### src/rtl/sat_mac_if.sv
// Bus bundle for sat_mac_accumulator: beat input channel and frame result channel.
//
// Handshake rules (both channels): a transfer happens on a rising clock edge
// where valid and ready are both 1. The producer keeps valid and its payload
// stable until that transfer; ready never depends combinationally on valid.
interface sat_mac_if #(
  parameter int WIDTH = 16,
  parameter int LANES = 4,
  parameter int CNT_W = 16
);
  logic                     in_valid;
  logic                     in_ready;
  logic [LANES*WIDTH-1:0]   in_data;
  logic                     in_last;
  logic                     out_valid;
  logic                     out_ready;
  logic [WIDTH-1:0]         out_data;
  logic                     out_sat;
  logic [CNT_W-1:0]         out_beats;

  // Producer of beats / consumer of results.
  modport master (
    output in_valid, in_data, in_last, out_ready,
    input  in_ready, out_valid, out_data, out_sat, out_beats
  );

  // The accumulator itself.
  modport slave (
    input  in_valid, in_data, in_last, out_ready,
    output in_ready, out_valid, out_data, out_sat, out_beats
  );
endinterface

### src/rtl/sat_mac_accumulator.sv
// Multi-lane saturating (or wrapping) accumulator with framed output.
// Stage 1 registers the exact lane sum, stage 2 folds it into the running
// accumulator with per-step clamping; the last beat loads the output register.
module sat_mac_accumulator #(
  parameter int WIDTH  = 16,
  parameter int LANES  = 4,
  parameter int SAT_EN = 1,
  parameter int CNT_W  = 16
) (
  input  logic       clk,
  input  logic       rst,
  sat_mac_if.slave   bus,
  output logic [1:0] dbg_state
);

  // Tree width is exact for LANES lanes; one extra bit absorbs acc + tree.
  localparam int TW = WIDTH + $clog2(LANES);
  localparam int EW = TW + 1;

  localparam logic signed [EW-1:0]    MAX_EXT = {{(EW-WIDTH+1){1'b0}}, {(WIDTH-1){1'b1}}};
  localparam logic signed [EW-1:0]    MIN_EXT = {{(EW-WIDTH+1){1'b1}}, {(WIDTH-1){1'b0}}};
  localparam logic signed [WIDTH-1:0] SAT_MAX = {1'b0, {(WIDTH-1){1'b1}}};
  localparam logic signed [WIDTH-1:0] SAT_MIN = {1'b1, {(WIDTH-1){1'b0}}};

  typedef enum logic [1:0] {
    ST_ACC   = 2'd0,
    ST_DRAIN = 2'd1,
    ST_HOLD  = 2'd2
  } state_t;

  state_t state_q, state_d;
  logic   in_ready, out_valid, accept;

  logic                    s1_valid_q, s1_valid_d;
  logic                    s1_last_q, s1_last_d;
  logic signed [TW-1:0]    s1_sum_q, s1_sum_d;
  logic signed [TW-1:0]    tree_sum;

  logic signed [WIDTH-1:0] acc_q, acc_d;
  logic                    sat_q, sat_d;
  logic [CNT_W-1:0]        cnt_q, cnt_d;

  logic [WIDTH-1:0]        out_data_q, out_data_d;
  logic                    out_sat_q, out_sat_d;
  logic [CNT_W-1:0]        out_beats_q, out_beats_d;

  logic signed [EW-1:0]    acc_ext;
  logic                    ovf;
  logic signed [WIDTH-1:0] acc_step;

  assign accept = bus.in_valid & in_ready;

  // FSM state register.
  always_ff @(posedge clk or posedge rst) begin
    if (rst) state_q <= ST_ACC;
    else     state_q <= state_d;
  end

  // FSM next state: a frame closes on the accepted last beat, drains one
  // cycle through stage 2, then waits for the result to be taken.
  always_comb begin
    state_d = state_q;
    case (state_q)
      ST_ACC:   if (accept && bus.in_last)      state_d = ST_DRAIN;
      ST_DRAIN: if (s1_valid_q && s1_last_q)    state_d = ST_HOLD;
      ST_HOLD:  if (bus.out_ready)              state_d = ST_ACC;
      default:                                  state_d = ST_ACC;
    endcase
  end

  // FSM outputs: decoded from the state register only, never from out_ready.
  always_comb begin
    in_ready  = 1'b0;
    out_valid = 1'b0;
    case (state_q)
      ST_ACC:  in_ready  = 1'b1;
      ST_HOLD: out_valid = 1'b1;
      default: ;
    endcase
  end

  // Exact signed lane sum; sign-extension of every lane keeps it overflow-free.
  always_comb begin
    tree_sum = '0;
    for (int k = 0; k < LANES; k++) begin
      tree_sum = tree_sum + TW'($signed(bus.in_data[k*WIDTH +: WIDTH]));
    end
  end

  // Stage 1 next values: capture the tree sum only on an accepted beat.
  always_comb begin
    s1_valid_d = accept;
    s1_last_d  = accept & bus.in_last;
    s1_sum_d   = accept ? tree_sum : s1_sum_q;
  end

  // Stage 2 step: widened add, overflow detect, clamp or wrap.
  always_comb begin
    acc_ext  = EW'(acc_q) + EW'(s1_sum_q);
    ovf      = (acc_ext > MAX_EXT) || (acc_ext < MIN_EXT);
    acc_step = acc_ext[WIDTH-1:0];
    if (ovf && (SAT_EN != 0)) acc_step = acc_ext[EW-1] ? SAT_MIN : SAT_MAX;
  end

  // Accumulator, sticky flag, beat counter and output register next values.
  always_comb begin
    acc_d       = acc_q;
    sat_d       = sat_q;
    cnt_d       = cnt_q;
    out_data_d  = out_data_q;
    out_sat_d   = out_sat_q;
    out_beats_d = out_beats_q;
    if (accept && !(&cnt_q)) cnt_d = cnt_q + CNT_W'(1);
    if (s1_valid_q) begin
      if (s1_last_q) begin
        // Result moves out; the next frame starts from a clean slate.
        out_data_d  = acc_step;
        out_sat_d   = sat_q | ovf;
        out_beats_d = cnt_q;
        acc_d       = '0;
        sat_d       = 1'b0;
        cnt_d       = '0;
      end else begin
        acc_d = acc_step;
        sat_d = sat_q | ovf;
      end
    end
  end

  // Datapath registers.
  always_ff @(posedge clk or posedge rst) begin
    if (rst) begin
      s1_valid_q  <= 1'b0;
      s1_last_q   <= 1'b0;
      s1_sum_q    <= '0;
      acc_q       <= '0;
      sat_q       <= 1'b0;
      cnt_q       <= '0;
      out_data_q  <= '0;
      out_sat_q   <= 1'b0;
      out_beats_q <= '0;
    end else begin
      s1_valid_q  <= s1_valid_d;
      s1_last_q   <= s1_last_d;
      s1_sum_q    <= s1_sum_d;
      acc_q       <= acc_d;
      sat_q       <= sat_d;
      cnt_q       <= cnt_d;
      out_data_q  <= out_data_d;
      out_sat_q   <= out_sat_d;
      out_beats_q <= out_beats_d;
    end
  end

  assign bus.in_ready  = in_ready;
  assign bus.out_valid = out_valid;
  assign bus.out_data  = out_data_q;
  assign bus.out_sat   = out_sat_q;
  assign bus.out_beats = out_beats_q;
  assign dbg_state     = state_q;

endmodule

### src/flat_wrapper.sv
// flat-port wrapper written by rule: the top's interface ports become plain ports
module sat_mac_accumulator_flat 
#(
  parameter int WIDTH  = 16,
  parameter int LANES  = 4,
  parameter int SAT_EN = 1,
  parameter int CNT_W  = 16
)
  (clk, rst, dbg_state, bus_in_valid, bus_in_data, bus_in_last, bus_out_ready, bus_in_ready, bus_out_valid, bus_out_data, bus_out_sat, bus_out_beats);
  sat_mac_if #(.WIDTH(WIDTH), .LANES(LANES), .CNT_W(CNT_W)) bus_i ();
  input  logic clk;
  input  logic rst;
  output logic [1:0] dbg_state;
  input wire logic [$bits(bus_i.in_valid)-1:0] bus_in_valid;
  input wire logic [$bits(bus_i.in_data)-1:0] bus_in_data;
  input wire logic [$bits(bus_i.in_last)-1:0] bus_in_last;
  input wire logic [$bits(bus_i.out_ready)-1:0] bus_out_ready;
  output wire logic [$bits(bus_i.in_ready)-1:0] bus_in_ready;
  output wire logic [$bits(bus_i.out_valid)-1:0] bus_out_valid;
  output wire logic [$bits(bus_i.out_data)-1:0] bus_out_data;
  output wire logic [$bits(bus_i.out_sat)-1:0] bus_out_sat;
  output wire logic [$bits(bus_i.out_beats)-1:0] bus_out_beats;
  assign bus_i.in_valid = bus_in_valid;
  assign bus_i.in_data = bus_in_data;
  assign bus_i.in_last = bus_in_last;
  assign bus_i.out_ready = bus_out_ready;
  assign bus_in_ready = bus_i.in_ready;
  assign bus_out_valid = bus_i.out_valid;
  assign bus_out_data = bus_i.out_data;
  assign bus_out_sat = bus_i.out_sat;
  assign bus_out_beats = bus_i.out_beats;
  sat_mac_accumulator #(.WIDTH(WIDTH), .LANES(LANES), .SAT_EN(SAT_EN), .CNT_W(CNT_W)) u_core (.clk(clk), .rst(rst), .bus(bus_i), .dbg_state(dbg_state));
endmodule
### config.mk
export PLATFORM = ihp-sg13g2
export DESIGN_NAME = sat_mac_accumulator_flat
export DESIGN_NICKNAME = d
export VERILOG_FILES = /design/src/rtl/sat_mac_if.sv /design/src/rtl/sat_mac_accumulator.sv /design/src/flat_wrapper.sv
export SDC_FILE = /design/constraint.sdc
export NUM_CORES = 1
export LEC_CHECK = 0
export BUFFER_PORTS_ARGS = -buffer_cell sg13g2_buf_2
export CORE_AREA = 22 22 196 199
export CTS_CLUSTER_SIZE = 4
export DETAILED_ROUTE_END_ITERATION = 10
export DIE_AREA = 0 0 218 221
export GPL_TIMING_DRIVEN = 1
export PLACE_DENSITY_LB_ADDON = 0.25
export SYNTH_ARGS = -nofsm -noshare
export SYNTH_HDL_FRONTEND = slang
export SYNTH_SLANG_ARGS = --single-unit
### constraint.sdc
create_clock -name clk -period 4.35 [get_ports clk]
set_input_delay 0.87 -clock clk [delete_from_list [all_inputs] [get_ports clk]]
set_output_delay 0.87 -clock clk [all_outputs]
set_load 0.01 [all_outputs]
==> impl_metrics.tcl, run 1 <==
set metrics [dict create \
    cp-end-kind "register" \
    grt_pass1_vias 5723 \
    postSynthCellCount 844 \
    die_h_um 221 \
    synth_seq_area_share_pct 36.1 \
    placed_area_sq_um 12600 \
    drc 0 \
    status "finished, violations left" \
    first_pass_iters 4 \
    start_util_pct 39.5 \
    hold_buffers 0 \
    cp-start-kind "input port" \
    p_comb_share_pct 32.2 \
    fmax_mhz 287 \
    min_period_ps 3480 \
    finalSetupTns_ps 0 \
    n_fill_cell 1868 \
    powerDensity_nw_per_um2 265 \
    internal_power_mw 2.50 \
    io_buffers 105 \
    vdd_drop_max_mv 3.46 \
    routabilityCongestion 0.532 \
    numClockSinks 88 \
    swShare_pct 29.7 \
    insertion_delay_ps 290 \
    io_pins 106 \
    drive_gt1_share_pct 13.2 \
    syn_nets 913 \
    synth_area_per_cell_sq_um 14.2 \
    worstHoldPathType "register to register" \
    finish.instance_area_sq_um 13400 \
    power.switching_mw 1.06 \
    power.share.clock_pct 22.8 \
    ys_seq_elements 88 \
    finalCritPeriodShare_pct 80.1 \
    drt_iter0_markers 241 \
    dieArea_sq_um 48200 \
    clockBufferDepth 2 \
    row_count 46 \
    path_clk_slew_ps 30 \
    maxSlewHeadroom_pct 85.1 \
    cts_tree "done" \
    ant_nets 0 \
    cts_made_buffers 17 \
    avgViaCountPerCell 5.88 \
    failed_checks "max-fanout violations" \
    worstPathRequired_ps 4520 \
    die_w_um 218 \
    maxCapViolCount 0 \
    syn_area_sq_um 11900 \
    cellLeakagePower_nw 1120 \
    fin_nets 1019 \
    cts-root-buf "buf_8" \
    path_class "input port to register" \
    place_hpwl_um 16700 \
    tightest_slew_ps 375 \
    skew_ps 6.88 \
    drv_fanout 1 \
    wirelength_um 20700 \
    ys_types 31 \
    slew_violations 0 \
    final_cell_mix "105 x nand2_1, 105 x buf_2, 100 x o21ai_1, 88 x xnor2_1, 88 x dfrbpq_1" \
    h-tree-depth 4 \
    setup_viol_count_final 0 \
    dpl.cell_count 931 \
    area_growth_pct 12.4 \
    grtUsageTotal_pct 5.75 \
    core_area_sq_um 30200 \
    diodes 0 \
    wire_per_inst_um 21.7 \
    yosys_warnings 1 \
    hold_viol_final 0 \
    num_vias 5618 \
    power_frac_seq_pct 45.0 \
    grt_setup_unrepaired "false" \
    crit_path_max_fanout 6 \
    finalNonFillerCells 956 \
    grt_overflow 0 \
    grt_antenna_before_repair 0 \
    cp.arrival_ps 3660 \
    tap_cells 0 \
    grt_start_max_net_pins 17 \
    grt_pass1_wl_um 33400 \
    cts_resized 0 \
    cts_setup_buffers 0 \
]
## per-stage QoR
step | setup WS [ps] | hold WS (ps) | utilization [%] | power, mW
3_5_place_dp | 566 | 277 | 41.8 | 2.77
2_1_floorplan | 1110 | 262 | - | 2.53
4_1_cts | 870 | 285 | 44.4 | 3.60
6_report | 866 | 279 | 44.4 | 3.56
5_1_grt | 580 | 294 | 44.4 | 3.78
3_3_place_gp | 673 | 273 | 41.8 | 2.76
## layer usage
layer	vias up	GRT usage, %	routed length [um]
Metal2	2418	13.9	10900
Metal3	60	9.57	9450
Metal5	-	0	0
Metal4	0	0	311
Metal1	3140	-	-
## flip-flops by register name, summed over array words and instances, names as in the netlist
name / cells
u_core.acc_q: 16
u_core.bus.out_beats: 16
u_core.bus.out_data: 16
u_core.bus.out_sat: 1
u_core.cnt_q: 16
u_core.dbg_state: 2
u_core.s1_last_q: 1
u_core.s1_sum_q: 18
u_core.s1_valid_q: 1
u_core.sat_q: 1
## cell families (layout without fill, tap and decap cells)
kind of cell / Yosys count / in the layout / share of synthesized area, %
AND/OR/NAND/NOR: 301 / 301 / 21.1
AO/OA/AOI/OAI: 223 / 223 / 18.6
XOR/XNOR: 126 / 126 / 15.3
flip-flops: 88 / 88 / 36.1
buffers and inverters: 87 / 199 / 6.02
multiplexers: 19 / 19 / 2.89
## cell type report
cell class	count	area [sq um]	area share, %
repair buffers	148	1260	9.42
flip-flops and latches	88	4310	32.1
multi-input cells	669	6910	51.5
inverters	26	142	1.05
clock inverters	8	43.5	0.324
clock buffers	17	749	5.58
## power by group through the flow
stage	Clock, mW	Combinational (mW)	Sequential, mW
3_3_place_gp	0	1.14	1.61
5_1_grt	0.851	1.30	1.63
6_report	0.811	1.15	1.60
3_5_place_dp	0	1.16	1.62
4_1_cts	0.824	1.16	1.61
2_1_floorplan	0	0.964	1.57
## final timing paths
check	end	cells after the start	startpoint	slack, ps
hold / removal	u_core.s1_sum_q[15]	2	u_core.s1_sum_q[15]	280
min in group asynchronous	u_core.bus.out_beats[13]	2	rst	820
setup / recovery	u_core.s1_sum_q[17]	17	bus_in_data[19]	870
hold reg to reg	u_core.s1_sum_q[15]	2	u_core.s1_sum_q[15]	280
max in group asynchronous	u_core.bus.out_data[11]	6	rst	2620
setup reg to reg	u_core.acc_q[5]	16	u_core.s1_sum_q[0]	1310
## Yosys cell counts
cell type,count,area (sq um)
and4_1,3,43.5
inv_1,26,142
or2_1,17,154
xor2_1,38,552
buf_8,6,142
buf_2,4,36.3
nor2_1,72,523
nor4_2,1,21.8
nand2b_1,14,127
xnor2_1,88,1280
a221oi_1,13,189
nor2_2,1,10.9
and3_1,7,88.9
a22oi_1,9,97.6
nand4_1,12,131
mux2_1,19,345
nor3_1,15,136
nor4_1,9,98.0
dfrbpq_1,88,4310
or3_1,4,50.8
nand2_1,105,762
buf_1,47,341
a21oi_2,2,29.0
a21o_1,27,343
and2_1,20,181
o21ai_1,100,907
buf_4,4,58.1
a21oi_1,72,653
nor2b_1,8,72.6
nand3b_1,1,12.7
nand3_1,12,109
## critical path, cell delays in order
cell and delay (ps):
buf_2 80, or2_1 110, a221oi_1 160, xor2_1 220, a221oi_1 190, nor4_1 200
o21ai_1 80, nand3_1 60, nand4_1 200, a221oi_1 330, a21oi_1 130, o21ai_1 250
nor3_1 120, nor4_2 190, o21ai_1 200, a221oi_1 190, nor2_1 60
Power figures use the tool's default switching activity.
==> run 2: changes to the inputs <==
==> constraint.sdc (replaced) <==
create_clock -name clk -period 3.4 [get_ports clk]
set_input_delay 0.68 -clock clk [delete_from_list [all_inputs] [get_ports clk]]
set_output_delay 0.68 -clock clk [all_outputs]
set_load 0.01 [all_outputs]
==> run 2 against run 1 <==
  * The run still ends with max-fanout violations unresolved
  * Clock skew grew 0.84 ps
  * Worst hold slack gained 2.3 ps
  * Clock power grew 27%
  * Register-to-register slack lost 860 ps
  * Sequential power grew 28%
  * Core utilization grew 0.15 points
  * First-iteration DRC count grew 4.1%
  * Non-clock buffer count grew 5
  * Power grew 28%
  * Combinational power grew 29%
  * Setup slack lost 530 ps
  * Largest cell class unchanged
  * Highest routed layer is now Metal5
==> impl_metrics.tcl, run 2 (synthesized netlist as in run 1, its figures left out) <==
set metrics [dict create \
    hold_viol_final 0 \
    crit_path_max_fanout 6 \
    finalCritPeriodShare_pct 90.2 \
    final_cell_mix "106 x buf_2, 105 x nand2_1, 100 x o21ai_1, 88 x xnor2_1, 88 x dfrbpq_1" \
    die_h_um 221 \
    drv_fanout 1 \
    start_util_pct 39.5 \
    drt_iter0_markers 251 \
    io_pins 106 \
    min-delay-start "u_core.bus.out_data[4]" \
    r2r_slack_ps 450 \
    diodes 0 \
    hold_end "u_core.bus.out_data[4]" \
    layout_commonest_cell "buf_2" \
    grt_setup_unrepaired "true" \
    worstPathRequired_ps 3580 \
    regMostFlops "u_core.s1_sum_q" \
    die_w_um 218 \
    worstRegToRegCells 16 \
    cts_made_buffers 17 \
    path_class "input port to register" \
    wire_per_inst_um 21.6 \
    worstHoldPathType "register to register" \
    grt_pass1_vias 5851 \
    skew_ps 7.72 \
    avgViaCountPerCell 5.85 \
    n_fill_cell 1888 \
    cts_tree "done" \
    maxCapViolCount 0 \
    setup_viol_count_final 0 \
    path_clk_slew_ps 30 \
    ant_nets 0 \
    rr_endpoint "u_core.acc_q[5]" \
    crit-reg2reg-launch "u_core.s1_sum_q[0]" \
    cp-end-kind "register" \
    io_buffers 105 \
    grt_antenna_before_repair 0 \
    insertion_delay_ps 300 \
    num_vias 5625 \
    crit_start "bus_in_data[19]" \
    tap_cells 0 \
    cts_resized 0 \
    cp-start-kind "input port" \
    grt_pass1_wl_um 33600 \
    fin_ws_ps 333 \
    tightest_slew_ps 408 \
    vdd_drop_max_mv 3.83 \
    h-tree-depth 4 \
    fmax_mhz 326 \
    grtUsageTotal_pct 5.87 \
    status "finished, violations left" \
    finalSetupTns_ps 0 \
    area_growth_pct 12.8 \
    cp.arrival_ps 3240 \
    maxSlewHeadroom_pct 83.7 \
    whs_path_depth 2 \
    grt_start_max_net_pins 17 \
    hold_slack_ps 281 \
    fin_nets 1024 \
    drc 0 \
    dp_slack_ps -90.3 \
    routabilityCongestion 0.528 \
    core_area_sq_um 30200 \
    cts-root-buf "buf_8" \
    slew_violations 0 \
    largest_reg_flops 18 \
    first_pass_iters 4 \
    place_hpwl_um 16800 \
    min_period_ps 3070 \
    final_core_util_pct 44.6 \
    grt_overflow 0 \
    clockBufferDepth 2 \
    failed_checks "max-fanout violations" \
    numClockSinks 88 \
    row_count 46 \
    dieArea_sq_um 48200 \
    drive_gt1_share_pct 13.3 \
    wirelength_um 20800 \
    cellLeakagePower_nw 1110 \
    powerDensity_nw_per_um2 339 \
]
## run 2: cell types whose count changed in the layout (fill, tap and decap cells not counted), sizes merged
| cell | previous run | this run |
|---|---|---|
| buf | 165 | 170 |
## run 2: worst max-delay path by stage
stage / end
final: u_core.s1_sum_q[13]
after detailed placement: u_core.s1_sum_q[13]
after global placement: u_core.s1_sum_q[17]
after CTS: u_core.s1_sum_q[13]
after floorplan: u_core.s1_sum_q[17]
after global routing: u_core.s1_sum_q[13]
## run 2: power breakdown
part,switching (mW),total [mW],internal (mW)
registers,0.201,2.05,1.85
clock network,0.321,1.03,0.711
logic,0.827,1.48,0.654
## run 2: metrics by stage
stage                     instances  total power, mW  cell area, sq um
final                           961             4.57             13500
after global routing            961             4.87             13500
after CTS                       958             4.60             13400
after detailed placement        933             3.55             12600
after global placement          933             3.53             12600
after floorplan                 844             3.24             11900
## run 2: critical path: stages
cell      delay, ps
buf_2            90
or2_1           120
a221oi_1        160
xor2_1          220
a221oi_1        190
nor4_1          180
o21ai_1          70
nand3_1          70
nand4_1         190
a221oi_1        160
buf_2           120
a21oi_1          70
o21ai_1         190
buf_1           140
nor2_1           70
mux2_1          140
nor4_1          200
xnor2_1         130
o21ai_1          60
## run 2: per-layer routing
layer	wire, um	vias up	track usage (%)
Metal1	-	3153	-
Metal2	11000	2433	14.3
Metal3	9450	37	9.75
Metal4	343	2	0
Metal5	6	-	0
## run 2: layout make-up
| cell class | count | area, sq um | share of cell area, % |
|---|---|---|---|
| clock inverter | 8 | 43.5 | 0.323 |
| sequential | 88 | 4310 | 32.0 |
| inverter | 26 | 142 | 1.05 |
| clock buffer | 17 | 749 | 5.56 |
| multi-input combinational | 669 | 6910 | 51.3 |
| timing repair buffer | 153 | 1310 | 9.73 |
## run 2: repair_timing
item / in CTS / in global routing
setup buffers: 0 / 3
setup endpoints to repair: 0 / 7
hold buffers: 0 / 0
==> run 3: changes to the inputs <==
--- a/config.mk
+++ b/config.mk
@@ -6,12 +6,15 @@
 export NUM_CORES = 1
 export LEC_CHECK = 0
 export BUFFER_PORTS_ARGS = -buffer_cell sg13g2_buf_2
-export CORE_AREA = 22 22 196 199
+export CELL_PAD_IN_SITES_DETAIL_PLACEMENT = 1
+export CELL_PAD_IN_SITES_GLOBAL_PLACEMENT = 2
+export CORE_AREA = 22 22 203 206
 export CTS_CLUSTER_SIZE = 4
 export DETAILED_ROUTE_END_ITERATION = 10
-export DIE_AREA = 0 0 218 221
+export DIE_AREA = 0 0 225 228
 export GPL_TIMING_DRIVEN = 1
 export PLACE_DENSITY_LB_ADDON = 0.25
+export SETUP_SLACK_MARGIN = 0.05
 export SYNTH_ARGS = -nofsm -noshare
 export SYNTH_HDL_FRONTEND = slang
 export SYNTH_SLANG_ARGS = --single-unit
==> run 3 against run 2 <==
  * The flow still finishes with violations (max-fanout violations)
  * Worst hold slack better by 2.0 ps
  * Global-route usage grew 0.068 points
  * Maximum frequency up 0.68%
  * Clock power about the same
  * Critical endpoint is now u_core.s1_sum_q[17]
  * Largest power group unchanged
==> impl_metrics.tcl, run 3 (synthesized netlist as in run 1, its figures left out) <==
set metrics [dict create \
    finalSetupTns_ps 0 \
    grtUsageTotal_pct 5.94 \
    setup_viol_count_final 0 \
    dieArea_sq_um 51300 \
    worstHoldPathType "register to register" \
    fmax_mhz 328 \
    cp.arrival_ps 3230 \
    grt_pass1_vias 6104 \
    drc 0 \
    grt_start_max_net_pins 17 \
    finalNonFillerCells 962 \
    ant_nets 0 \
    maxSlewHeadroom_pct 83.6 \
    avgViaCountPerCell 5.91 \
    crit_end "u_core.s1_sum_q[17]" \
    die_w_um 225 \
    rr_endpoint "u_core.acc_q[13]" \
    use_metal4_pct 0 \
    h-tree-depth 4 \
    cts_made_buffers 17 \
    skew_ps 6.64 \
    power.switching_mw 1.39 \
    diodes 0 \
    num_vias 5686 \
    maxCapViolCount 0 \
    hold_slack_ps 283 \
    place_hpwl_um 18600 \
    powerDensity_nw_per_um2 342 \
    crit_start "bus_in_data[19]" \
    regMostFlops "u_core.s1_sum_q" \
    insertion_delay_ps 300 \
    path_class "input port to register" \
    cp-end-kind "register" \
    clockBufferDepth 2 \
    worstRegToRegCells 16 \
    grt_setup_unrepaired "false" \
    tap_cells 0 \
    layout_commonest_cell "buf_2" \
    wirelength_um 22800 \
    io_pins 106 \
    dpl.cell_count 936 \
    swShare_pct 30.1 \
    cp-start-kind "input port" \
    area_growth_pct 12.8 \
    start_util_pct 36.5 \
    cts_resized 0 \
    p_comb_share_pct 32.7 \
    p_total_mw 4.61 \
    cts-root-buf "buf_8" \
    n_fill_cell 2389 \
    die_h_um 228 \
    grt_overflow 0 \
    wire_per_inst_um 23.7 \
    worstPathRequired_ps 3580 \
    internal_power_mw 3.22 \
    cellLeakagePower_nw 1180 \
    core_area_sq_um 32700 \
    numClockSinks 88 \
    io_buffers 105 \
    r2r_slack_ps 530 \
    grt_antenna_before_repair 0 \
    largest_reg_flops 18 \
    ff_latch_area_sq_um 4310 \
    first_pass_iters 4 \
    multi_input_area_sq_um 6910 \
    drt_iter0_markers 123 \
    grt_pass1_wl_um 36800 \
    status "finished, violations left" \
    hold_viol_final 0 \
    drv_fanout 1 \
    drive_gt1_share_pct 13.3 \
    grt_busiest_layer "Metal2" \
    finalCritPeriodShare_pct 89.6 \
    vdd_drop_max_mv 6.20 \
    metal2_usage_pct 14.5 \
    routabilityCongestion 0.528 \
    cts_tree "done" \
    power.share.clock_pct 22.6 \
    hold_buffers 0 \
    final_cell_mix "106 x buf_2, 105 x nand2_1, 100 x o21ai_1, 88 x xnor2_1, 88 x dfrbpq_1" \
    row_count 48 \
    cts_setup_buffers 0 \
    tightest_slew_ps 412 \
    path_clk_slew_ps 30 \
    failed_checks "max-fanout violations" \
    fin_nets 1025 \
    crit_path_max_fanout 6 \
    slew_violations 0 \
    crit-reg2reg-launch "u_core.s1_sum_q[0]" \
    grt_use_metal3_pct 9.78 \
    min_period_ps 3050 \
    power_frac_seq_pct 44.6 \
]
-- run 3: area by class of cell --
class                      count  share of cell area (%)
timing repair buffer         154                    9.77
sequential                    88                    32.0
clock buffer                  17                    5.56
multi-input combinational    669                    51.3
clock inverter                 8                   0.323
inverter                      26                    1.05
-- run 3: power groups by stage --
stage          logic, mW  clock network (mW)  registers [mW]
6_report            1.51                1.04            2.06
5_1_grt             1.72                1.10            2.10
4_1_cts             1.54                1.06            2.07
3_5_place_dp        1.53                   0            2.08
3_3_place_gp        1.51                   0            2.07
2_1_floorplan       1.23                   0            2.01
-- run 3: stage by stage --
step | setup slack [ps] | instance area (sq um) | utilization (%)
floorplan | 346 | 11900 | -
finish | 354 | 13500 | 41.2
global route | 63.6 | 13500 | 41.2
detailed placement | -93.1 | 12700 | 38.7
CTS | 229 | 13500 | 41.1
global placement | -23.9 | 12700 | 38.7
-- run 3: worst min path at each step --
stage | startpoint | end | slack [ps] | cells past startpoint
6_report | u_core.bus.out_data[0] | u_core.bus.out_data[0] | 280 | 2
2_1_floorplan | u_core.s1_sum_q[15] | u_core.s1_sum_q[15] | 260 | 2
3_3_place_gp | u_core.bus.out_data[0] | u_core.bus.out_data[0] | 270 | 2
5_1_grt | u_core.bus.out_data[13] | u_core.bus.out_data[13] | 300 | 2
3_5_place_dp | u_core.bus.out_data[6] | u_core.bus.out_data[6] | 280 | 2
4_1_cts | u_core.bus.out_data[6] | u_core.bus.out_data[6] | 290 | 2
-- run 3: metal layers --
metal	up-vias	wire [um]
Metal5	-	0
Metal4	0	74
Metal3	14	10200
Metal2	2522	12500
Metal1	3150	-
-- run 3: critical path: stages --
cell and delay, ps:
buf_2 90, or2_1 110, a221oi_1 160, xor2_1 180, a221oi_1 160, nor4_1 180
o21ai_1 80, nand3_1 60, nand4_1 210, a221oi_1 170, buf_2 120, a21oi_1 70
o21ai_1 180, nor3_1 100, nor4_2 200, o21ai_1 220, a221oi_1 190, nor2_1 60
